The PDK used here is ASAP7 with modified .lib files: the timing, capacitance and power values were changed, while the .lef, .gds and wire RC files are unchanged. All results below are for the modified .lib, and differ from what the original PDK gives.

## src/rtl/pc_unit.sv

```systemverilog
// Program counter for the fetch stage: inc, jump, signed branch, call/return
// through an internal return-address stack, stall, and sticky error flags.
module pc_unit #(
  parameter int unsigned       ADDR_W      = 24,
  parameter int unsigned       OFF_W       = 12,
  parameter int unsigned       STACK_DEPTH = 8,
  parameter logic [ADDR_W-1:0] RESET_VEC   = '0
) (
  input  logic                           clk,
  input  logic                           rst,
  input  logic                           stall,
  input  logic [2:0]                     op,
  input  logic [ADDR_W-1:0]              target,
  input  logic [OFF_W-1:0]               offset,
  input  logic                           br_take,
  input  logic                           err_clr,
  output logic [ADDR_W-1:0]              pc_out,
  output logic                           redirect,
  output logic [$clog2(STACK_DEPTH):0]   depth,
  output logic                           stack_full,
  output logic                           stack_empty,
  output logic                           err_ovf,
  output logic                           err_udf,
  output logic                           err_ill
);

  localparam int unsigned PTR_W   = $clog2(STACK_DEPTH);
  localparam int unsigned DEPTH_W = PTR_W + 1;

  localparam logic [2:0] OP_HOLD   = 3'b000;
  localparam logic [2:0] OP_INC    = 3'b001;
  localparam logic [2:0] OP_JUMP   = 3'b010;
  localparam logic [2:0] OP_BRANCH = 3'b011;
  localparam logic [2:0] OP_CALL   = 3'b100;
  localparam logic [2:0] OP_RET    = 3'b101;

  logic [ADDR_W-1:0]  pc_q, pc_d;
  logic               redirect_q, redirect_d;
  logic [DEPTH_W-1:0] depth_q, depth_d;
  logic               err_ovf_q, err_ovf_d;
  logic               err_udf_q, err_udf_d;
  logic               err_ill_q, err_ill_d;
  logic [ADDR_W-1:0]  stack_q [STACK_DEPTH];

  logic               push_c;
  logic               full_c, empty_c;
  logic               ovf_set_c, udf_set_c, ill_set_c;
  logic [ADDR_W-1:0]  pc_inc_c;
  logic [ADDR_W-1:0]  off_ext_c;
  logic [PTR_W-1:0]   push_idx_c, pop_idx_c;

  assign full_c     = (depth_q == DEPTH_W'(STACK_DEPTH));
  assign empty_c    = (depth_q == '0);
  assign pc_inc_c   = pc_q + ADDR_W'(1);
  assign off_ext_c  = ADDR_W'($signed(offset));
  assign push_idx_c = depth_q[PTR_W-1:0];
  assign pop_idx_c  = PTR_W'(depth_q - DEPTH_W'(1));

  // Next-state decode; stall freezes everything except error clearing
  always_comb begin
    pc_d       = pc_q;
    redirect_d = 1'b0;
    depth_d    = depth_q;
    push_c     = 1'b0;
    ovf_set_c  = 1'b0;
    udf_set_c  = 1'b0;
    ill_set_c  = 1'b0;
    if (!stall) begin
      case (op)
        OP_HOLD: pc_d = pc_q;
        OP_INC:  pc_d = pc_inc_c;
        OP_JUMP: begin
          pc_d       = target;
          redirect_d = 1'b1;
        end
        OP_BRANCH: begin
          if (br_take) begin
            pc_d       = pc_q + off_ext_c;
            redirect_d = 1'b1;
          end else begin
            pc_d = pc_inc_c;
          end
        end
        OP_CALL: begin
          if (full_c) begin
            ovf_set_c = 1'b1;
          end else begin
            push_c     = 1'b1;
            depth_d    = depth_q + DEPTH_W'(1);
            pc_d       = target;
            redirect_d = 1'b1;
          end
        end
        OP_RET: begin
          if (empty_c) begin
            udf_set_c = 1'b1;
          end else begin
            depth_d    = depth_q - DEPTH_W'(1);
            pc_d       = stack_q[pop_idx_c];
            redirect_d = 1'b1;
          end
        end
        default: ill_set_c = 1'b1;
      endcase
    end
    // A new error in the same cycle as err_clr stays set
    err_ovf_d = (err_ovf_q & ~err_clr) | ovf_set_c;
    err_udf_d = (err_udf_q & ~err_clr) | udf_set_c;
    err_ill_d = (err_ill_q & ~err_clr) | ill_set_c;
  end

  always_ff @(posedge clk or posedge rst) begin
    if (rst) begin
      pc_q       <= RESET_VEC;
      redirect_q <= 1'b0;
      depth_q    <= '0;
      err_ovf_q  <= 1'b0;
      err_udf_q  <= 1'b0;
      err_ill_q  <= 1'b0;
    end else begin
      pc_q       <= pc_d;
      redirect_q <= redirect_d;
      depth_q    <= depth_d;
      err_ovf_q  <= err_ovf_d;
      err_udf_q  <= err_udf_d;
      err_ill_q  <= err_ill_d;
    end
  end

  // Stack contents need no reset; depth_q alone defines which entries are valid
  always_ff @(posedge clk) begin
    if (push_c) begin
      stack_q[push_idx_c] <= pc_inc_c;
    end
  end

  assign pc_out      = pc_q;
  assign redirect    = redirect_q;
  assign depth       = depth_q;
  assign stack_full  = full_c;
  assign stack_empty = empty_c;
  assign err_ovf     = err_ovf_q;
  assign err_udf     = err_udf_q;
  assign err_ill     = err_ill_q;

endmodule

```

## config.mk

```make
export PLATFORM = asap7
export DESIGN_NAME = pc_unit
export DESIGN_NICKNAME = d
export VERILOG_FILES = /design/src/rtl/pc_unit.sv
export SDC_FILE = /design/constraint.sdc
export NUM_CORES = 1
export LEC_CHECK = 0
export BUFFER_PORTS_ARGS = -buffer_cell BUFx2_ASAP7_75t_R
export CORE_ASPECT_RATIO = 1.4
export CORE_UTILIZATION = 63
export CORNER = TC
export CTS_BUF_LIST = BUFx8_ASAP7_75t_R
export DETAILED_ROUTE_END_ITERATION = 10
export PLACE_DENSITY_LB_ADDON = 0.25
export SYNTH_ARGS = -nofsm -noshare
export SYNTH_HDL_FRONTEND = slang
export SYNTH_SLANG_ARGS = --single-unit
export TC_NLDM_LIB_FILES = /design/modified/asap7sc7p5t_AO_RVT_TT_nldm_211120.lib /design/modified/asap7sc7p5t_INVBUF_RVT_TT_nldm_220122.lib /design/modified/asap7sc7p5t_OA_RVT_TT_nldm_211120.lib /design/modified/asap7sc7p5t_SIMPLE_RVT_TT_nldm_211120.lib /design/modified/asap7sc7p5t_SEQ_RVT_TT_nldm_220123.lib
```

## constraint.sdc

```tcl
# times in ps, capacitances in fF
create_clock -name clk -period 763 [get_ports clk]
set_input_delay 76.3 -clock clk [delete_from_list [all_inputs] [get_ports clk]]
set_output_delay 76.3 -clock clk [all_outputs]
set_load 5 [all_outputs]
```

## asap7_excerpts/config.mk

```make
# Excerpt of asap7/config.mk
# A value set with ?= is a default, which the design's own settings replace.
export DONT_USE_CELLS          = *x1p*_ASAP7* *xp*_ASAP7*
export DONT_USE_CELLS          += SDF* ICG*
export IO_PLACER_H             ?= M4
export IO_PLACER_V             ?= M5
export MIN_ROUTING_LAYER       ?= M2
export MIN_CLK_ROUTING_LAYER   ?= M4
export MAX_ROUTING_LAYER       ?= M7
```

## asap7_excerpts/tech.lef

```lef
# Excerpt of asap7/lef/asap7_tech_1x_201209.lef
LAYER M1
  TYPE ROUTING ;
  DIRECTION VERTICAL ;
  PITCH 0.036 ;
  WIDTH 0.018 ;
END M1
LAYER M2
  TYPE ROUTING ;
  DIRECTION HORIZONTAL ;
  WIDTH 0.018 ;
  PITCH 0.045 0.036 ;
END M2
LAYER M3
  TYPE ROUTING ;
  DIRECTION VERTICAL ;
  PITCH 0.036 ;
  WIDTH 0.018 ;
END M3
LAYER M4
  TYPE ROUTING ;
  DIRECTION HORIZONTAL ;
  PITCH 0.048 ;
  WIDTH 0.024 ;
END M4
LAYER M5
  TYPE ROUTING ;
  DIRECTION VERTICAL ;
  PITCH 0.048 ;
  WIDTH 0.024 ;
END M5
LAYER M6
  TYPE ROUTING ;
  DIRECTION HORIZONTAL ;
  PITCH 0.064 ;
  WIDTH 0.032 ;
END M6
LAYER M7
  TYPE ROUTING ;
  DIRECTION VERTICAL ;
  PITCH 0.064 ;
  WIDTH 0.032 ;
  TYPE ROUTING ;
  DIRECTION VERTICAL ;
END M7
# Excerpt of asap7/lef/asap7sc7p5t_28_R_1x_220121a.lef
SITE asap7sc7p5t
  CLASS CORE ;
  SIZE 0.054 BY 0.270 ;
END asap7sc7p5t
```

## asap7_excerpts/setRC.tcl

```tcl
# Excerpt of asap7/setRC.tcl
# kohm/um and fF/um, for estimates until the routed wires are extracted.
set_layer_rc -layer M2 -resistance 4.62311E-02 -capacitance 1.84542E-01
set_layer_rc -layer M3 -resistance 3.63251E-02 -capacitance 1.53955E-01
set_layer_rc -layer M4 -resistance 2.03083E-02 -capacitance 1.89434E-01
set_layer_rc -layer M5 -resistance 1.93005E-02 -capacitance 1.71593E-01
set_layer_rc -layer M6 -resistance 1.18619E-02 -capacitance 1.76146E-01
set_layer_rc -layer M7 -resistance 1.25311E-02 -capacitance 1.47030E-01
set_wire_rc -signal -resistance 3.23151E-02 -capacitance 1.73323E-01
set_wire_rc -clock -resistance 5.13971E-02 -capacitance 1.44549E-01
```

## asap7_excerpts/modified/cells.lib

```liberty
/* modified .lib (not the original values) */
/* An excerpt, not the whole library; the values are the modified ones that the flow read. It holds,
   for a selection of cell families, the type with the most total area after synthesis (run 1). Some
   cells of the worst setup path after layout (run 1) are included. Some of that path's arcs have
   their delay table, with only the index points near the path's slews and loads. Of an arc's
   conditions, only those that set its delay on the path are kept. Further tables are examples, with
   their first few index points only. All files have the units and conditions of the first.
   Everything else is left out. */
/* /design/modified/asap7sc7p5t_AO_RVT_TT_nldm_211120.lib (modified) */
library (asap7sc7p5t_AO_RVT_TT_nldm_211120) {
  delay_model : table_lookup;
  capacitive_load_unit (1,ff);
  leakage_power_unit : "1pW";
  time_unit : "1ps";
  voltage_unit : "1V";
  nom_voltage : 0.7;
  lu_table_template (delay_template_7x7_x1) {
    variable_1 : input_net_transition;
    variable_2 : total_output_net_capacitance;
  }
  power_lut_template (power_template_7x7_x1) {
    variable_1 : input_transition_time;
    variable_2 : total_output_net_capacitance;
  }
  cell (AO21x1_ASAP7_75t_R) {
    area : 0.08748;
    leakage_power () {
      value : 144.386;
    }
    pin (Y) {
      direction : output;
      function : "(A1 * A2) + (B)";
      internal_power () {
        related_pin : "B";
        when : "(!A1 * !A2)";
        rise_power (power_template_7x7_x1) {
          index_1 ("5, 10");
          index_2 ("0.72, 1.44, 2.88");
          values ( \
            "0.131394, 0.136664, 0.140979", \
            "0.125986, 0.130958, 0.135431" \
          );
        }
      }
    }
    pin (A1) {
      direction : input;
      capacitance : 0.717272;
    }
    pin (A2) {
      direction : input;
      capacitance : 0.735326;
    }
    pin (B) {
      direction : input;
      capacitance : 0.736251;
    }
  }
  cell (AO222x2_ASAP7_75t_R) {
    area : 0.17496;
    pin (Y) {
      direction : output;
      function : "(A1 * A2) + (B1 * B2) + (C1 * C2)";
      timing () {
        related_pin : "B1";
        timing_sense : positive_unate;
        timing_type : combinational;
        when : "(A1 * !A2 * B2 * !C1 * !C2)";
        cell_rise (delay_template_7x7_x1) {
          index_1 ("10, 20, 40, 80");
          index_2 ("1.44, 2.88, 5.76");
          values ( \
            "36.4373, 41.8535, 50.9622", \
            "40.958, 46.3601, 55.4559", \
            "49.4602, 54.6713, 63.7889", \
            "61.7089, 67.2811, 76.5998" \
          );
        }
      }
    }
    pin (A1) {
      direction : input;
      capacitance : 0.706867;
    }
    pin (A2) {
      direction : input;
      capacitance : 0.663919;
    }
    pin (B1) {
      direction : input;
      capacitance : 0.702273;
    }
    pin (B2) {
      direction : input;
      capacitance : 0.643769;
    }
    pin (C1) {
      direction : input;
      capacitance : 0.759996;
    }
    pin (C2) {
      direction : input;
      capacitance : 0.704065;
    }
  }
}
/* /design/modified/asap7sc7p5t_INVBUF_RVT_TT_nldm_220122.lib (modified) */
library (asap7sc7p5t_INVBUF_RVT_TT_nldm_211120) {
  lu_table_template (delay_template_7x7_x1) {
    variable_1 : input_net_transition;
    variable_2 : total_output_net_capacitance;
  }
  cell (BUFx2_ASAP7_75t_R) {
    area : 0.0729;
    leakage_power () {
      value : 159.618;
    }
    pin (Y) {
      direction : output;
      function : "A";
      timing () {
        related_pin : "A";
        timing_sense : positive_unate;
        timing_type : combinational;
        cell_rise (delay_template_7x7_x1) {
          index_1 ("5, 10");
          index_2 ("1.44, 2.88, 5.76");
          values ( \
            "22.2808, 26.6431, 34.504", \
            "24.6197, 28.8903, 36.8952" \
          );
        }
      }
    }
    pin (A) {
      direction : input;
      capacitance : 0.507565;
    }
  }
  cell (INVx1_ASAP7_75t_R) {
    area : 0.04374;
    leakage_power () {
      value : 60.3674;
    }
    pin (Y) {
      direction : output;
      function : "!A";
      timing () {
        related_pin : "A";
        timing_sense : negative_unate;
        timing_type : combinational;
        cell_rise (delay_template_7x7_x1) {
          index_1 ("5, 10, 20");
          index_2 ("0.72, 1.44");
          values ( \
            "7.11436, 10.1365", \
            "8.96034, 11.9644", \
            "11.941, 15.7267" \
          );
        }
      }
    }
    pin (A) {
      direction : input;
      capacitance : 0.626127;
    }
  }
}
/* /design/modified/asap7sc7p5t_OA_RVT_TT_nldm_211120.lib (modified) */
library (asap7sc7p5t_OA_RVT_TT_nldm_211120) {
  lu_table_template (delay_template_7x7_x1) {
    variable_1 : input_net_transition;
    variable_2 : total_output_net_capacitance;
  }
  cell (OA21x2_ASAP7_75t_R) {
    area : 0.10206;
    leakage_power () {
      value : 172.487;
    }
    pin (Y) {
      direction : output;
      function : "(A1 * B) + (A2 * B)";
    }
    pin (A1) {
      direction : input;
      capacitance : 0.704449;
    }
    pin (A2) {
      direction : input;
      capacitance : 0.742812;
    }
    pin (B) {
      direction : input;
      capacitance : 0.727271;
    }
  }
  cell (OA31x2_ASAP7_75t_R) {
    area : 0.2187;
    pin (Y) {
      direction : output;
      function : "(A1 * B1) + (A2 * B1) + (A3 * B1)";
      timing () {
        related_pin : "A3";
        timing_sense : positive_unate;
        timing_type : combinational;
        cell_rise (delay_template_7x7_x1) {
          index_1 ("20, 40, 80");
          index_2 ("1.44, 2.88, 5.76");
          values ( \
            "32.6297, 36.9391, 44.2793", \
            "39.0313, 43.3812, 50.7293", \
            "48.1834, 52.6969, 60.1932" \
          );
        }
      }
    }
    pin (A1) {
      direction : input;
      capacitance : 1.11983;
    }
    pin (A2) {
      direction : input;
      capacitance : 1.12562;
    }
    pin (A3) {
      direction : input;
      capacitance : 1.35082;
    }
    pin (B1) {
      direction : input;
      capacitance : 0.637286;
    }
  }
}
/* /design/modified/asap7sc7p5t_SIMPLE_RVT_TT_nldm_211120.lib (modified) */
library (asap7sc7p5t_SIMPLE_RVT_TT_nldm_211120) {
  lu_table_template (delay_template_7x7_x1) {
    variable_1 : input_net_transition;
    variable_2 : total_output_net_capacitance;
  }
  power_lut_template (power_template_7x7_x1) {
    variable_1 : input_transition_time;
    variable_2 : total_output_net_capacitance;
  }
  cell (AND2x2_ASAP7_75t_R) {
    area : 0.08748;
    leakage_power () {
      value : 253.138;
    }
    pin (Y) {
      direction : output;
      function : "(A * B)";
      timing () {
        related_pin : "A";
        timing_sense : positive_unate;
        timing_type : combinational;
        cell_rise (delay_template_7x7_x1) {
          index_1 ("5, 10, 20");
          index_2 ("1.44, 2.88");
          values ( \
            "29.04, 34.3949", \
            "30.8502, 36.189", \
            "34.3002, 39.6298" \
          );
        }
      }
    }
    pin (A) {
      direction : input;
      capacitance : 0.473659;
    }
    pin (B) {
      direction : input;
      capacitance : 0.515796;
    }
  }
  cell (MAJx2_ASAP7_75t_R) {
    area : 0.13122;
    leakage_power () {
      value : 228.104;
    }
    pin (Y) {
      direction : output;
      function : "(A * B) + (A * C) + (B * C)";
      timing () {
        related_pin : "A";
        timing_sense : positive_unate;
        timing_type : combinational;
        cell_rise (delay_template_7x7_x1) {
          index_1 ("5, 10, 20");
          index_2 ("1.44, 2.88");
          values ( \
            "22.0246, 25.9328", \
            "23.5238, 27.4242", \
            "26.8114, 30.6965" \
          );
        }
      }
    }
    pin (A) {
      direction : input;
      capacitance : 0.776903;
    }
    pin (B) {
      direction : input;
      capacitance : 1.46602;
    }
    pin (C) {
      direction : input;
      capacitance : 1.24671;
    }
  }
  cell (NAND2x1_ASAP7_75t_R) {
    area : 0.08748;
    leakage_power () {
      value : 77.5502;
    }
    pin (Y) {
      direction : output;
      function : "(!A) + (!B)";
      timing () {
        related_pin : "A";
        timing_sense : negative_unate;
        timing_type : combinational;
        cell_rise (delay_template_7x7_x1) {
          index_1 ("5, 10");
          index_2 ("0.72, 1.44");
          values ( \
            "12.9714, 16.6766", \
            "15.1156, 18.9425" \
          );
        }
      }
    }
    pin (A) {
      direction : input;
      capacitance : 1.16842;
    }
    pin (B) {
      direction : input;
      capacitance : 1.16859;
    }
  }
  cell (NOR2x1_ASAP7_75t_R) {
    area : 0.08748;
    leakage_power () {
      value : 75.4978;
    }
    pin (Y) {
      direction : output;
      function : "(!A * !B)";
      timing () {
        related_pin : "A";
        timing_sense : negative_unate;
        timing_type : combinational;
        cell_rise (delay_template_7x7_x1) {
          index_1 ("5, 10, 20");
          index_2 ("0.72, 1.44");
          values ( \
            "8.9263, 11.6247", \
            "10.3724, 13.0921", \
            "12.6685, 15.6948" \
          );
        }
      }
      internal_power () {
        related_pin : "B";
        rise_power (power_template_7x7_x1) {
          index_1 ("5, 10, 20");
          index_2 ("0.72, 1.44, 2.88");
          values ( \
            "0.371772, 0.379058, 0.384294", \
            "0.359985, 0.371197, 0.374307", \
            "0.351893, 0.357866, 0.364504" \
          );
        }
      }
    }
    pin (A) {
      direction : input;
      capacitance : 1.3218;
    }
    pin (B) {
      direction : input;
      capacitance : 1.34268;
    }
  }
  cell (OR2x2_ASAP7_75t_R) {
    area : 0.08748;
    pin (Y) {
      direction : output;
      function : "(A) + (B)";
      timing () {
        related_pin : "B";
        timing_sense : positive_unate;
        timing_type : combinational;
        cell_fall (delay_template_7x7_x1) {
          index_1 ("40, 80");
          index_2 ("1.44, 2.88, 5.76");
          values ( \
            "46.5725, 51.4387, 59.4581", \
            "58.317, 63.4004, 71.6731" \
          );
        }
      }
    }
    pin (A) {
      direction : input;
      capacitance : 0.562456;
    }
    pin (B) {
      direction : input;
      capacitance : 0.578048;
    }
  }
  cell (OR3x1_ASAP7_75t_R) {
    area : 0.08748;
    leakage_power () {
      value : 148.18;
    }
    pin (Y) {
      direction : output;
      function : "(A) + (B) + (C)";
      timing () {
        related_pin : "C";
        timing_sense : positive_unate;
        timing_type : combinational;
        cell_fall (delay_template_7x7_x1) {
          index_1 ("20, 40, 80");
          index_2 ("1.44, 2.88, 5.76");
          values ( \
            "48.656, 56.9519, 71.3663", \
            "53.8686, 62.2219, 76.5957", \
            "61.4772, 70.1205, 84.7441" \
          );
        }
      }
    }
    pin (A) {
      direction : input;
      capacitance : 0.656575;
    }
    pin (B) {
      direction : input;
      capacitance : 0.613899;
    }
    pin (C) {
      direction : input;
      capacitance : 0.614216;
    }
  }
  cell (OR5x1_ASAP7_75t_R) {
    area : 0.11664;
    pin (Y) {
      direction : output;
      function : "(A) + (B) + (C) + (D) + (E)";
      timing () {
        related_pin : "D";
        timing_sense : positive_unate;
        timing_type : combinational;
        cell_fall (delay_template_7x7_x1) {
          index_1 ("20, 40, 80");
          index_2 ("0.72, 1.44, 2.88, 5.76");
          values ( \
            "66.9855, 73.3216, 83.5121, 100.113", \
            "71.9545, 78.3091, 88.4696, 105.073", \
            "79.5963, 86.1157, 96.5118, 113.3" \
          );
        }
      }
    }
    pin (A) {
      direction : input;
      capacitance : 0.573494;
    }
    pin (B) {
      direction : input;
      capacitance : 0.52133;
    }
    pin (C) {
      direction : input;
      capacitance : 0.519487;
    }
    pin (D) {
      direction : input;
      capacitance : 0.520186;
    }
    pin (E) {
      direction : input;
      capacitance : 0.561598;
    }
  }
  cell (TIEHIx1_ASAP7_75t_R) {
    area : 0.04374;
    leakage_power () {
      value : 0.745308;
    }
    pin (H) {
      direction : output;
      function : "1";
    }
  }
  cell (XNOR2x2_ASAP7_75t_R) {
    area : 0.16038;
    leakage_power () {
      value : 276.748;
    }
    pin (Y) {
      direction : output;
      function : "(A * B) + (!A * !B)";
      timing () {
        related_pin : "A";
        timing_sense : negative_unate;
        timing_type : combinational;
        when : "!B";
        cell_rise (delay_template_7x7_x1) {
          index_1 ("20, 40");
          index_2 ("1.44, 2.88");
          values ( \
            "54.1362, 59.5906", \
            "60.8937, 66.3643" \
          );
        }
      }
    }
    pin (A) {
      direction : input;
      capacitance : 0.943475;
    }
    pin (B) {
      direction : input;
      capacitance : 0.912138;
    }
  }
}
/* /design/modified/asap7sc7p5t_SEQ_RVT_TT_nldm_220123.lib (modified) */
library (asap7sc7p5t_SEQ_RVT_TT_nldm_220123) {
  lu_table_template (delay_template_7x7) {
    variable_1 : input_net_transition;
    variable_2 : total_output_net_capacitance;
  }
  power_lut_template (passive_power_template_7x1) {
    variable_1 : input_transition_time;
  }
  cell (DFFASRHQNx1_ASAP7_75t_R) {
    area : 0.37908;
    pin (QN) {
      direction : output;
      function : "IQN";
      timing () {
        related_pin : "CLK";
        timing_sense : non_unate;
        timing_type : rising_edge;
        cell_fall (delay_template_7x7) {
          index_1 ("10, 20, 40");
          index_2 ("1.44, 2.88, 5.76");
          values ( \
            "84.3996, 97.213, 116.148", \
            "89.1358, 101.952, 120.89", \
            "97.1235, 109.943, 128.887" \
          );
        }
      }
    }
    pin (CLK) {
      direction : input;
      capacitance : 0.55085;
    }
    pin (D) {
      direction : input;
      capacitance : 0.668398;
    }
    pin (RESETN) {
      direction : input;
      capacitance : 0.88035;
    }
    pin (SETN) {
      direction : input;
      capacitance : 1.28455;
    }
    ff (IQN,IQNN) {
      clear : "!SETN";
      clocked_on : "CLK";
      next_state : "!D";
      preset : "!RESETN";
    }
  }
  cell (DFFHQNx1_ASAP7_75t_R) {
    area : 0.2916;
    leakage_power () {
      value : 298.658;
    }
    pin (QN) {
      direction : output;
      function : "IQN";
    }
    pin (CLK) {
      direction : input;
      capacitance : 0.564936;
      internal_power () {
        when : "(!D * !QN)";
        fall_power (passive_power_template_7x1) {
          index_1 ("5, 10, 20");
          values ( \
            "0.659913, 0.655966, 0.649182" \
          );
        }
      }
    }
    pin (D) {
      direction : input;
      capacitance : 0.664998;
    }
    ff (IQN,IQNN) {
      clocked_on : "CLK";
      next_state : "!D";
    }
  }
}
```

The following results are with the modified .lib, not the original.
* Cells and area after synthesis (run 1), for the excerpt's cell types
Cells by type:
- DFFHQNx1 | count 192, area 55.987 µm²
- AO21x1 | count 271, area 23.707 µm²
- DFFASRHQNx1 | count 32, area 12.131 µm²
- NOR2x1 | count 133, area 11.635 µm²
- AND2x2 | count 109, area 9.535 µm²
- NAND2x1 | count 100, area 8.748 µm²
- BUFx2 | count 110, area 8.019 µm²
- OA21x2 | count 71, area 7.246 µm²
- XNOR2x2 | count 45, area 7.217 µm²
- INVx1 | count 149, area 6.517 µm²
- AO222x2 | count 15, area 2.624 µm²
- OR3x1 | count 29, area 2.537 µm²
- OR2x2 | count 25, area 2.187 µm²
- OR5x1 | count 8, area 0.933 µm²
- MAJx2 | count 5, area 0.656 µm²
- OA31x2 | count 2, area 0.437 µm²
- TIEHIx1 | count 1, area 0.044 µm²
- types not in the excerpt (21) | count 220, area 27.731 µm²
- total | count 1517, area 187.892 µm²

* Worst setup path after layout (run 1), arc by arc
Extracted parasitics: loads include the wires, and delays are computed at the effective capacitance, not at the whole load.
Start of the path: path kind reg-to-reg, launch clock arrival 112.3 ps
Arcs:
- DFFASRHQNx1 | timing arc CLK -> QN, edges rise -> fall, wire delay to the input 0.0 ps, slew at the input 20.8 ps, load capacitance 2.73 fF, cell delay 100.7 ps
- OR5x1 | timing arc D -> Y, edges fall -> fall, wire delay to the input 0.4 ps, slew at the input 52.8 ps, load capacitance 3.52 fF, cell delay 94.4 ps
- OR5x1 | timing arc E -> Y, edges fall -> fall, wire delay to the input 0.7 ps, slew at the input 52.2 ps, load capacitance 4.34 fF, cell delay 99.1 ps
- OR5x1 | timing arc D -> Y, edges fall -> fall, wire delay to the input 0.8 ps, slew at the input 61.9 ps, load capacitance 2.75 fF, cell delay 91.6 ps
- OR2x2 | timing arc B -> Y, edges fall -> fall, wire delay to the input 0.6 ps, slew at the input 46.7 ps, load capacitance 1.61 fF, cell delay 49.1 ps
- OR3x1 | timing arc C -> Y, edges fall -> fall, wire delay to the input 0.1 ps, slew at the input 20.7 ps, load capacitance 3.60 fF, cell delay 60.6 ps
- OR3x1 | timing arc C -> Y, edges fall -> fall, wire delay to the input 0.4 ps, slew at the input 47.6 ps, load capacitance 1.61 fF, cell delay 56.2 ps
- XNOR2x2 | timing arc A -> Y, edges fall -> rise, wire delay to the input 0.2 ps, slew at the input 27.8 ps, load capacitance 1.49 fF, cell delay 56.9 ps
- AO222x2 | timing arc B1 -> Y, edges rise -> rise, wire delay to the input 0.1 ps, slew at the input 21.5 ps, load capacitance 1.40 fF, cell delay 41.4 ps
- OA31x2 | timing arc A3 -> Y, edges rise -> rise, wire delay to the input 0.1 ps, slew at the input 21.4 ps, load capacitance 0.78 fF, cell delay 31.1 ps
At the end point: data arrival time 796.9 ps, data required time 850.0 ps, setup slack 53.1 ps

The following results are with the modified .lib, not the original.
==> results of run 1 <==
## kinds of logic (layout without fill, tap and decap cells)
family	Yosys count	count (layout)	synth area share (%)
XOR/XNOR	62	62	5.29
AO/OA/AOI/OAI	508	508	28.5
AND/OR/NAND/NOR	458	458	21.9
buffers and inverters	259	327	7.74
flip-flops	224	224	36.3
adder cells (fa/ha/maj)	5	5	0.349
other	1	32	0.0233
## cell usage in the layout, fill, tap and decap left out, types with 6 or more instances in the layout
cell type / count
AO21x1: 271
DFFHQNx1: 192
INVx1: 160
NOR2x1: 133
AND2x2: 109
NAND2x1: 100
BUFx2: 81
OA21x2: 71
OA211x2: 56
XNOR2x2: 45
BUFx3: 38
DFFASRHQNx1: 32
TIEHIx1: 32
OR3x1: 29
BUFx8: 29
AND3x1: 27
OR2x2: 25
AO221x1: 19
AO22x1: 18
XOR2x2: 17
AO222x2: 15
AND4x1: 13
OAI22x1: 13
AO32x1: 11
INVx2: 10
OAI21x1: 10
OR5x1: 8
OR4x1: 6
BUFx6f: 6
## final cells by class
class / count / area [um2]
Tap cell: 150 / 4.37
Clock buffer: 29 / 5.07
Tie cell: 32 / 1.40
Timing Repair Buffer: 125 / 10.1
Inverter: 149 / 6.53
Sequential cell: 224 / 68.1
Multi-Input combinational cell: 1033 / 105
Clock inverter: 24 / 1.28
Fill cell: 1636 / 92.1
## worst max-delay path, delay by kind of cell (launching register included)
kind            cells  cell delay (ps)
simple gates        6              451
flops               1              101
compound gates      2               73
xor+xnor            1               57
## path summary, 6_finish.rpt
| kind | startpoint | endpoint | slack [ps] | depth (start not counted) |
|---|---|---|---|---|
| min | op[1] | err_ill$_DFF_PP0_ | 15 | 2 |
| min in group asynchronous | rst | pc_out[18]$_DFFE_PP0P_ | 18 | 4 |
| min reg2reg | stack_q[1][1]$_DFFE_PP_ | stack_q[1][1]$_DFFE_PP_ | 89 | 2 |
| max | pc_out[3]$_DFFE_PP0P_ | pc_out[23]$_DFFE_PP0P_ | 53 | 9 |
| max in group asynchronous | rst | pc_out[10]$_DFFE_PP0P_ | 678 | 4 |
| max reg2reg | pc_out[3]$_DFFE_PP0P_ | pc_out[23]$_DFFE_PP0P_ | 53 | 9 |
## state kept, by name, summed over array words and instances, names as in the netlist
signal and flops:
err_ovf 1, depth 4, stack_q 192, pc_out 24
err_ill 1, redirect 1, err_udf 1
## repair_timing
item                                   4_1_cts  5_1_grt
hold buffers                                 4        0
setup buffers                                0        3
setup endpoints to repair                    0        1
endpoints found under the hold margin       13        0
resized for setup                            0        0
## cells in the mapped netlist
cell type	instances
AND5x1	2
INVx1	149
MAJx2	5
AO22x1	18
OR5x1	8
AND4x1	13
XNOR2x2	45
OA222x2	2
AOI221x1	2
BUFx2	110
AND3x1	27
AOI21x1	4
TIEHIx1	1
AO211x2	2
AOI211x1	2
NOR2x1	133
NAND2x1	100
OAI22x1	13
OA211x2	56
AOI22x1	3
AO222x2	15
DFFASRHQNx1	32
OR4x1	6
OA22x2	5
AO33x2	1
AO221x1	20
AO32x1	11
AND2x2	109
OR3x1	29
DFFHQNx1	192
XOR2x2	17
OR2x2	25
NOR3x1	3
OAI21x1	10
NAND3x1	3
AO21x1	271
OA31x2	2
OA21x2	71
## power breakdown
group,total [mW],switching [mW],internal (mW)
logic,1.31,0.550,0.756
registers,0.812,0.120,0.691
clock network,0.332,0.142,0.190
total,2.45,0.812,1.64
## per-layer routing
metal  share of wire, %  vias to the layer above
M1                    -                     5297
M2                   33                     7653
M3                   52                      903
M4                   11                      122
M5                  2.9                        0
M6                    0                        0
M7                    0                        -
## stage by stage
step                utilization (%)  hold slack, ps  setup slack, ps  power [mW]  instances
finish                         68.7            15.3             53.1        2.45       1766
global route                   68.7            11.4             44.8        2.50       1766
CTS                            68.6            11.3             11.0        2.44       1763
detailed placement             66.4            88.5             15.5        2.12       1706
global placement               66.4            87.7             22.4        2.11       1706
floorplan                         -            69.1             66.5        1.99       1548
==> flow_summary.toml, run 1 <==
[run_status]
status = "completed"

[detailed_routing]
drt_iter0_markers = 292
drtAntennaViolNets = 0
route.final.wire_length_mm = 4.31
dr_wl_m3_mm = 2.25
first_pass_iters = 4
drcViolationCount = 0
wl_m2_mm = 1.44
via_per_inst = 7.91
m4WireLength_um = 491
wl_per_cell_um = 2.44
vias = 13975

[clocking]
cts.reportedPaths.clkPinSlew_ps = 21
cts_tree = "done"
htree_levels = 1
cts_inserted_buffers = 29
clockRootBuffer = "BUFx8"
clock_latency_ps = 114
cts.sinks = 224
cts_buffer_depth = 3

[yosys]
synth_top_area_cell = "DFFHQNx1"
synth_area_um2 = 188
ys_ff_latch = 224
syn_inst = 1517
ys_seq_area_share_pct = 36.3
synth_top_area_share_pct = 29.8
synth.avg_cell_area_um2 = 0.124
yosys_warnings = 1
yosysUniqueCellTypes = 38
synth_area_leaders = "DFFHQNx1, AO21x1, DFFASRHQNx1"

[critical_path]
required_ps = 850
end_kind = "flop"
cpMostUsedCell = "OR5x1"
arrival_ps = 797
crit_path_max_fanout = 5
critical-path-slowest-cell = "DFFASRHQNx1"
worstSetupStartpointType = "flop"
max_stage_delay_ps = 101
crit_chain = "OR5x1 -> OR5x1 -> OR5x1 -> OR2x2 -> OR3x1 -> OR3x1 -> XNOR2x2 -> AO222x2 -> OA31x2"
critPathKind = "flop to flop"

[grt]
grt_usage_pct = 13.7
grt_pass1_vias = 12526
grt.overflow.total = 0
grt_first_pass_wirelength_mm = 6.56
grtUsagem2_pct = 29.5
m4_usage_pct = 2.52
busiest_layer = "M3"
gr-usage-m3_pct = 30.7
grt_max_degree = 79

[worst_hold_path]
min-delay-path-class = "input pin to flop"

[die]
die_h_um = 22.4
fp.dieW_um = 16.6
initial_core_util_pct = 63.9
die-area_um2 = 372
ioPinCount = 78
core-area_um2 = 294
rows = 75

[power]
p_per_area_nw_per_um2 = 12100
leakage_nw = 204
irDropWorstVdd_v = 0.00375

[timing]
fmax_mhz = 1410
finClkSkew_ps = 7.84
drv_slew = 0
slew_headroom_pct = 2.56
setup_viol = 0
finalHoldViolCount = 0
rsz0062_at_grt = "false"
period_share_pct = 93.0
tns_ps = 0
min_period_ps = 710
worst_slew_pin_slew_ps = 312

[place]
gp_congestion = 0.629
postPlaceCellArea_um2 = 195
numPortBuffers = 77
hpwl_mm = 3.03

[job]
max_cap_viol_count = 0

[final_layout]
drive_gt1_share_pct = 32.4
area_delta_synth_final_pct = 7.56
antenna_cells = 0
design_area_um2 = 202
fin_nets = 1638
Power figures use the tool's default switching activity.
==> run 2: changes to the inputs <==
- CORE_UTILIZATION: 63 -> 62
- CTS_BUF_LIST: BUFx8_ASAP7_75t_R -> unset
The following results are with the modified .lib, not the original.
==> run 2 against run 1 <==
Against the previous run: first-iteration DRC count rose by 34%; cell area rose by 0.51%; critical path depth did not move; sequential power barely moved; global-route usage barely moved; highest routed layer unchanged; utilization fell by 0.16 points; clock power rose by 14%; non-clock buffer count rose by 3; count of clock-buffer cells in the layout rose by 16; largest power group unchanged; via count rose by 0.64%; power rose by 1.6%; setup slack got worse by 30 ps.
==> flow_summary.toml, run 2 (synthesized netlist as in run 1, its figures left out) <==
[run_status]
status = "completed"

[die]
die_h_um = 22.6
die-area_um2 = 378
core-area_um2 = 296
initial_core_util_pct = 63.4
rows = 75
fp.dieW_um = 16.7
ioPinCount = 78

[clocking]
cts_tree = "done"
clockRootBuffer = "BUFx4"
htree_levels = 1
cts.sinks = 224
cts.reportedPaths.clkPinSlew_ps = 25
clock_latency_ps = 137
cts_inserted_buffers = 28
cts_buffer_depth = 3

[power]
leakage_nw = 206
p_seq_share_pct = 32.6
p_per_area_nw_per_um2 = 12200
switchingPower_mw = 0.810
clock_power_share_pct = 15.2
p_sw_share_pct = 32.5
p_int_mw = 1.68
irDropWorstVdd_v = 0.00375
combPwrFrac_pct = 52.2

[final_layout]
largest_register_ff_count = 192
largest-register = "stack_q"
design_area_um2 = 203
final_cell_mix = "AO21x1, DFFHQNx1, INVx1"
nFillCells = 1577
fin_util_pct = 68.5
fin_nets = 1640
final_common_cell = "AO21x1"
antenna_cells = 0
area_delta_synth_final_pct = 8.11
drive_gt1_share_pct = 33.1

[detailed_routing]
drtAntennaViolNets = 0
via_per_inst = 7.96
first_pass_iters = 4
drcViolationCount = 0
drt_iter0_markers = 390
wl_per_cell_um = 2.47
vias = 14065
route.final.wire_length_mm = 4.36

[job]
max_cap_viol_count = 0

[timing]
postLayoutSetupSlackWorst_ps = 23.5
slew_headroom_pct = 24.9
fmax_mhz = 1350
worst_slew_pin_slew_ps = 240
period_share_pct = 96.9
finClkSkew_ps = 10.5
rsz0062_at_grt = "false"
setup_viol = 0
min_period_ps = 739
finalHoldViolCount = 0
tns_ps = 0
drv_slew = 0

[critical_path]
crit_chain = "OR5x1 -> OR5x1 -> OR5x1 -> OR2x2 -> OR3x1 -> OR3x1 -> XNOR2x2 -> AO222x2 -> OA31x2"
crit_family = "simple AND/OR/NAND/NOR gates"
critical-path-slowest-cell = "DFFASRHQNx1"
required_ps = 870
end_kind = "flop"
arrival_ps = 847
max_stage_delay_ps = 104
worstSetupStartpointType = "flop"
worst-path-stages = 9
critPathKind = "flop to flop"
crit_path_max_fanout = 9
r2r_cells = 9
critPathBufInv = 0
cpMostUsedCell = "OR5x1"

[place]
numPortBuffers = 77
postPlaceCellArea_um2 = 195
place_ws_ps = 33.5
gp_congestion = 0.606
hpwl_mm = 3.02

[worst_hold_path]
worst_hold_path.num_cells = 3
min-delay-path-class = "input pin to flop"

[grt]
grt.overflow.total = 0
grt_max_degree = 71
grt_pass1_vias = 12542
grt_usage_pct = 13.7
grt_first_pass_wirelength_mm = 6.65
==> run 2: cell count changes in the layout (fill, tap and decap cells not counted), sizes merged <==
cell / before / now
BUF: 154 / 173
INV: 173 / 155
==> run 2: path summary, 6_finish.rpt <==
path	slack, ps	start	endpoint
max in group asynchronous	685	rst	pc_out[9]$_DFFE_PP0P_
min in group asynchronous	24	rst	redirect$_DFF_PP0_
worst min register to register	89	stack_q[2][0]$_DFFE_PP_	stack_q[2][0]$_DFFE_PP_
worst min-delay path	13	op[1]	err_ill$_DFF_PP0_
worst max register to register	24	pc_out[3]$_DFFE_PP0P_	pc_out[23]$_DFFE_PP0P_
worst max-delay path	24	pc_out[3]$_DFFE_PP0P_	pc_out[23]$_DFFE_PP0P_
==> run 2: area by class of cell <==
type                    count  area [um2]  share of cell area [%]
multi-input cells        1033         105                    51.8
flip-flops and latches    224        68.1                    33.5
repair buffers            128        10.3                    5.07
clock buffers              45        6.84                    3.37
inverters                 149        6.53                    3.22
well taps                 150        4.37                    2.15
tie cells                  32        1.40                   0.689
clock inverters             6       0.365                   0.179
==> run 2: metrics by stage <==
stage | total power, mW | std cells | hold WS [ps]
after floorplan | 1.99 | 1548 | 69.1
after global placement | 2.11 | 1707 | 87.8
after detailed placement | 2.11 | 1707 | 88.2
after CTS | 2.48 | 1767 | 8.95
after global routing | 2.55 | 1767 | 6.30
final | 2.49 | 1767 | 13.4
==> run 2: worst register-to-register path, delay by kind of cell (launching register included) <==
family / cells / stage delay (ps)
AOI/OAI and AO/OA: 2 / 92
xor gates and xnor gates: 1 / 81
DFF: 1 / 104
and+or+nand+nor: 6 / 433
==> run 2: metal layers <==
metal / GRT usage, % / up-vias / wire length [um]
M1: - / 5300 / -
M7: 0 / - / 0
M6: 0 / 0 / 0
M5: 3.36 / 0 / 141
M4: 1.78 / 108 / 470
M2: 30.5 / 7669 / 1490
M3: 30.2 / 988 / 2260
==> run 2: what timing repair did <==
action	4_1_cts	5_1_grt
gates resized for setup	0	0
setup buffers	0	0
hold endpoints to repair	37	0
hold buffers	9	0
==> run 2: power by group through the flow <==
| stage | sequential [mW] | combinational, mW | clock [mW] |
|---|---|---|---|
| after detailed placement | 0.830 | 1.28 | 0 |
| final | 0.812 | 1.30 | 0.378 |
| after global placement | 0.828 | 1.28 | 0 |
| after floorplan | 0.808 | 1.18 | 0 |
| after global routing | 0.820 | 1.34 | 0.390 |
| after CTS | 0.812 | 1.29 | 0.377 |
==> run 3: changes to the inputs <==
- clock period: 763 -> 825 ps (I/O delays scaled with it)
The following results are with the modified .lib, not the original.
==> run 3 against run 2 <==
Against the previous run: global-route usage about the same; clock skew up 2.6 ps; utilization down 0.44 points; power down 8.5%; critical path type unchanged.
==> flow_summary.toml, run 3 (synthesized netlist as in run 1, its figures left out) <==
[final_layout]
register_area_um2 = 68.1
drive_gt1_share_pct = 32.6
largest-register = "stack_q"
final_cell_mix = "AO21x1, DFFHQNx1, INVx1"
final_common_cell = "AO21x1"
antenna_cells = 0
design_area_um2 = 202
multi_input_area_um2 = 105
area_delta_synth_final_pct = 7.41
largest_register_ff_count = 192
fin_util_pct = 68.1
fin_nets = 1632
nFillCells = 1597

[grt]
grt_usage_pct = 13.6
grt_max_degree = 71
grt_pass1_vias = 12482
grt.overflow.total = 0
grt_first_pass_wirelength_mm = 6.60

[timing]
drv_slew = 0
min_period_ps = 767
fmax_mhz = 1300
tns_ps = 0
worst_slew_pin_slew_ps = 281
finalHoldViolCount = 0
slew_headroom_pct = 12.1
rsz0062_at_grt = "false"
postLayoutSetupSlackWorst_ps = 58.3
setup_viol = 0
period_share_pct = 92.9
finClkSkew_ps = 13.1

[place]
postPlaceCellArea_um2 = 195
place_ws_ps = 74.2
gp_congestion = 0.609
numPortBuffers = 77
hpwl_mm = 3.03

[job]
max_cap_viol_count = 0

[detailed_routing]
drtAntennaViolNets = 0
drcViolationCount = 0
wl_per_cell_um = 2.47
drt_iter0_markers = 344
vias = 13994
first_pass_iters = 4
route.final.wire_length_mm = 4.34
via_per_inst = 7.96

[critical_path]
end_kind = "flop"
r2r_cells = 9
max_stage_delay_ps = 111
worstSetupStartpointType = "flop"
crit_chain = "OR5x1 -> OR5x1 -> OR5x1 -> OR2x2 -> OR3x1 -> OR3x1 -> XNOR2x2 -> AO222x2 -> OA31x2"
rrSetupSlack_ps = 58
arrival_ps = 877
required_ps = 935
crit_path_max_fanout = 9
r2r_end = "pc_out[23]$_DFFE_PP0P_"
crit_family = "simple AND/OR/NAND/NOR gates"
rr_startpoint = "pc_out[2]$_DFFE_PP0P_"
cpMostUsedCell = "OR5x1"
critical-path-slowest-cell = "DFFASRHQNx1"
critPathBufInv = 0
critPathKind = "flop to flop"

[power]
clock_power_share_pct = 14.3
p_seq_share_pct = 33.1
irDropWorstVdd_v = 0.00335
p_per_area_nw_per_um2 = 11300
combPwrFrac_pct = 52.5
p_sw_share_pct = 32.8
leakage_nw = 204
p_int_mw = 1.53
switchingPower_mw = 0.747

[clocking]
cts.reportedPaths.clkPinSlew_ps = 22
clock_latency_ps = 141
cts_tree = "done"
cts_resized = 0
cts_inserted_buffers = 28
ctsHoldBuffers = 8
cts_buffer_depth = 3
clockRootBuffer = "BUFx4"
htree_levels = 1
cts.sinks = 224
cts_setup_buffers = 0

[die]
rows = 75
fp.dieW_um = 16.7
core-area_um2 = 296
initial_core_util_pct = 63.4
ioPinCount = 78
die-area_um2 = 378
die_h_um = 22.6

[run_status]
status = "completed"

[worst_hold_path]
min-delay-path-class = "input pin to asynchronous set/reset pin"
-- run 3: cell types whose count changed in the layout (fill, tap and decap cells not counted), sizes merged --
| cell | before | now |
|---|---|---|
| BUF | 173 | 164 |
| INV | 155 | 154 |
-- run 3: final cells by class --
type | instances | area share (%)
clock buffers | 44 | 3.11
clock inverters | 5 | 0.152
inverters | 149 | 3.24
multi-input cells | 1033 | 52.1
flip-flops and latches | 224 | 33.8
well taps | 150 | 2.17
tie cells | 32 | 0.694
repair buffers | 120 | 4.75
-- run 3: metal layers --
metal / routed length (um) / track usage [%] / vias to the layer above
M1: - / - / 5282
M2: 1410 / 29.8 / 7593
M3: 2260 / 30.4 / 1009
M4: 555 / 2.64 / 110
M5: 118 / 2.78 / 0
M6: 0 / 0 / 0
M7: 0 / 0 / -
-- run 3: worst max-delay path by stage --
stage	to	depth (start not counted)	start
2_1_floorplan	pc_out[23]$_DFFE_PP0P_	9	pc_out[2]$_DFFE_PP0P_
3_3_place_gp	pc_out[23]$_DFFE_PP0P_	9	pc_out[2]$_DFFE_PP0P_
3_5_place_dp	pc_out[23]$_DFFE_PP0P_	9	pc_out[2]$_DFFE_PP0P_
4_1_cts	pc_out[23]$_DFFE_PP0P_	9	pc_out[2]$_DFFE_PP0P_
5_1_grt	pc_out[23]$_DFFE_PP0P_	9	pc_out[2]$_DFFE_PP0P_
6_report	pc_out[23]$_DFFE_PP0P_	9	pc_out[2]$_DFFE_PP0P_
-- run 3: worst register-to-register path: stages, from the launching register on --
cell,delay (ps)
DFFASRHQNx1,111
OR5x1,97
OR5x1,99
OR5x1,88
OR2x2,48
OR3x1,62
OR3x1,57
XNOR2x2,81
AO222x2,62
OA31x2,31
-- run 3: per-stage QoR --
| stage | hold slack, ps | cells | power [mW] |
|---|---|---|---|
| floorplan | 75.3 | 1548 | 1.84 |
| global placement | 87.7 | 1699 | 1.95 |
| detailed placement | 87.9 | 1699 | 1.95 |
| CTS | 2.64 | 1756 | 2.27 |
| global route | 1.09 | 1757 | 2.33 |
| finish | 2.94 | 1757 | 2.28 |
-- run 3: power by group through the flow --
stage          logic, mW  registers (mW)  clock network, mW
2_1_floorplan       1.09           0.747                  0
3_5_place_dp        1.18           0.771                  0
3_3_place_gp        1.18           0.769                  0
5_1_grt             1.23           0.762              0.337
6_report            1.20           0.755              0.326
4_1_cts             1.19           0.754              0.327
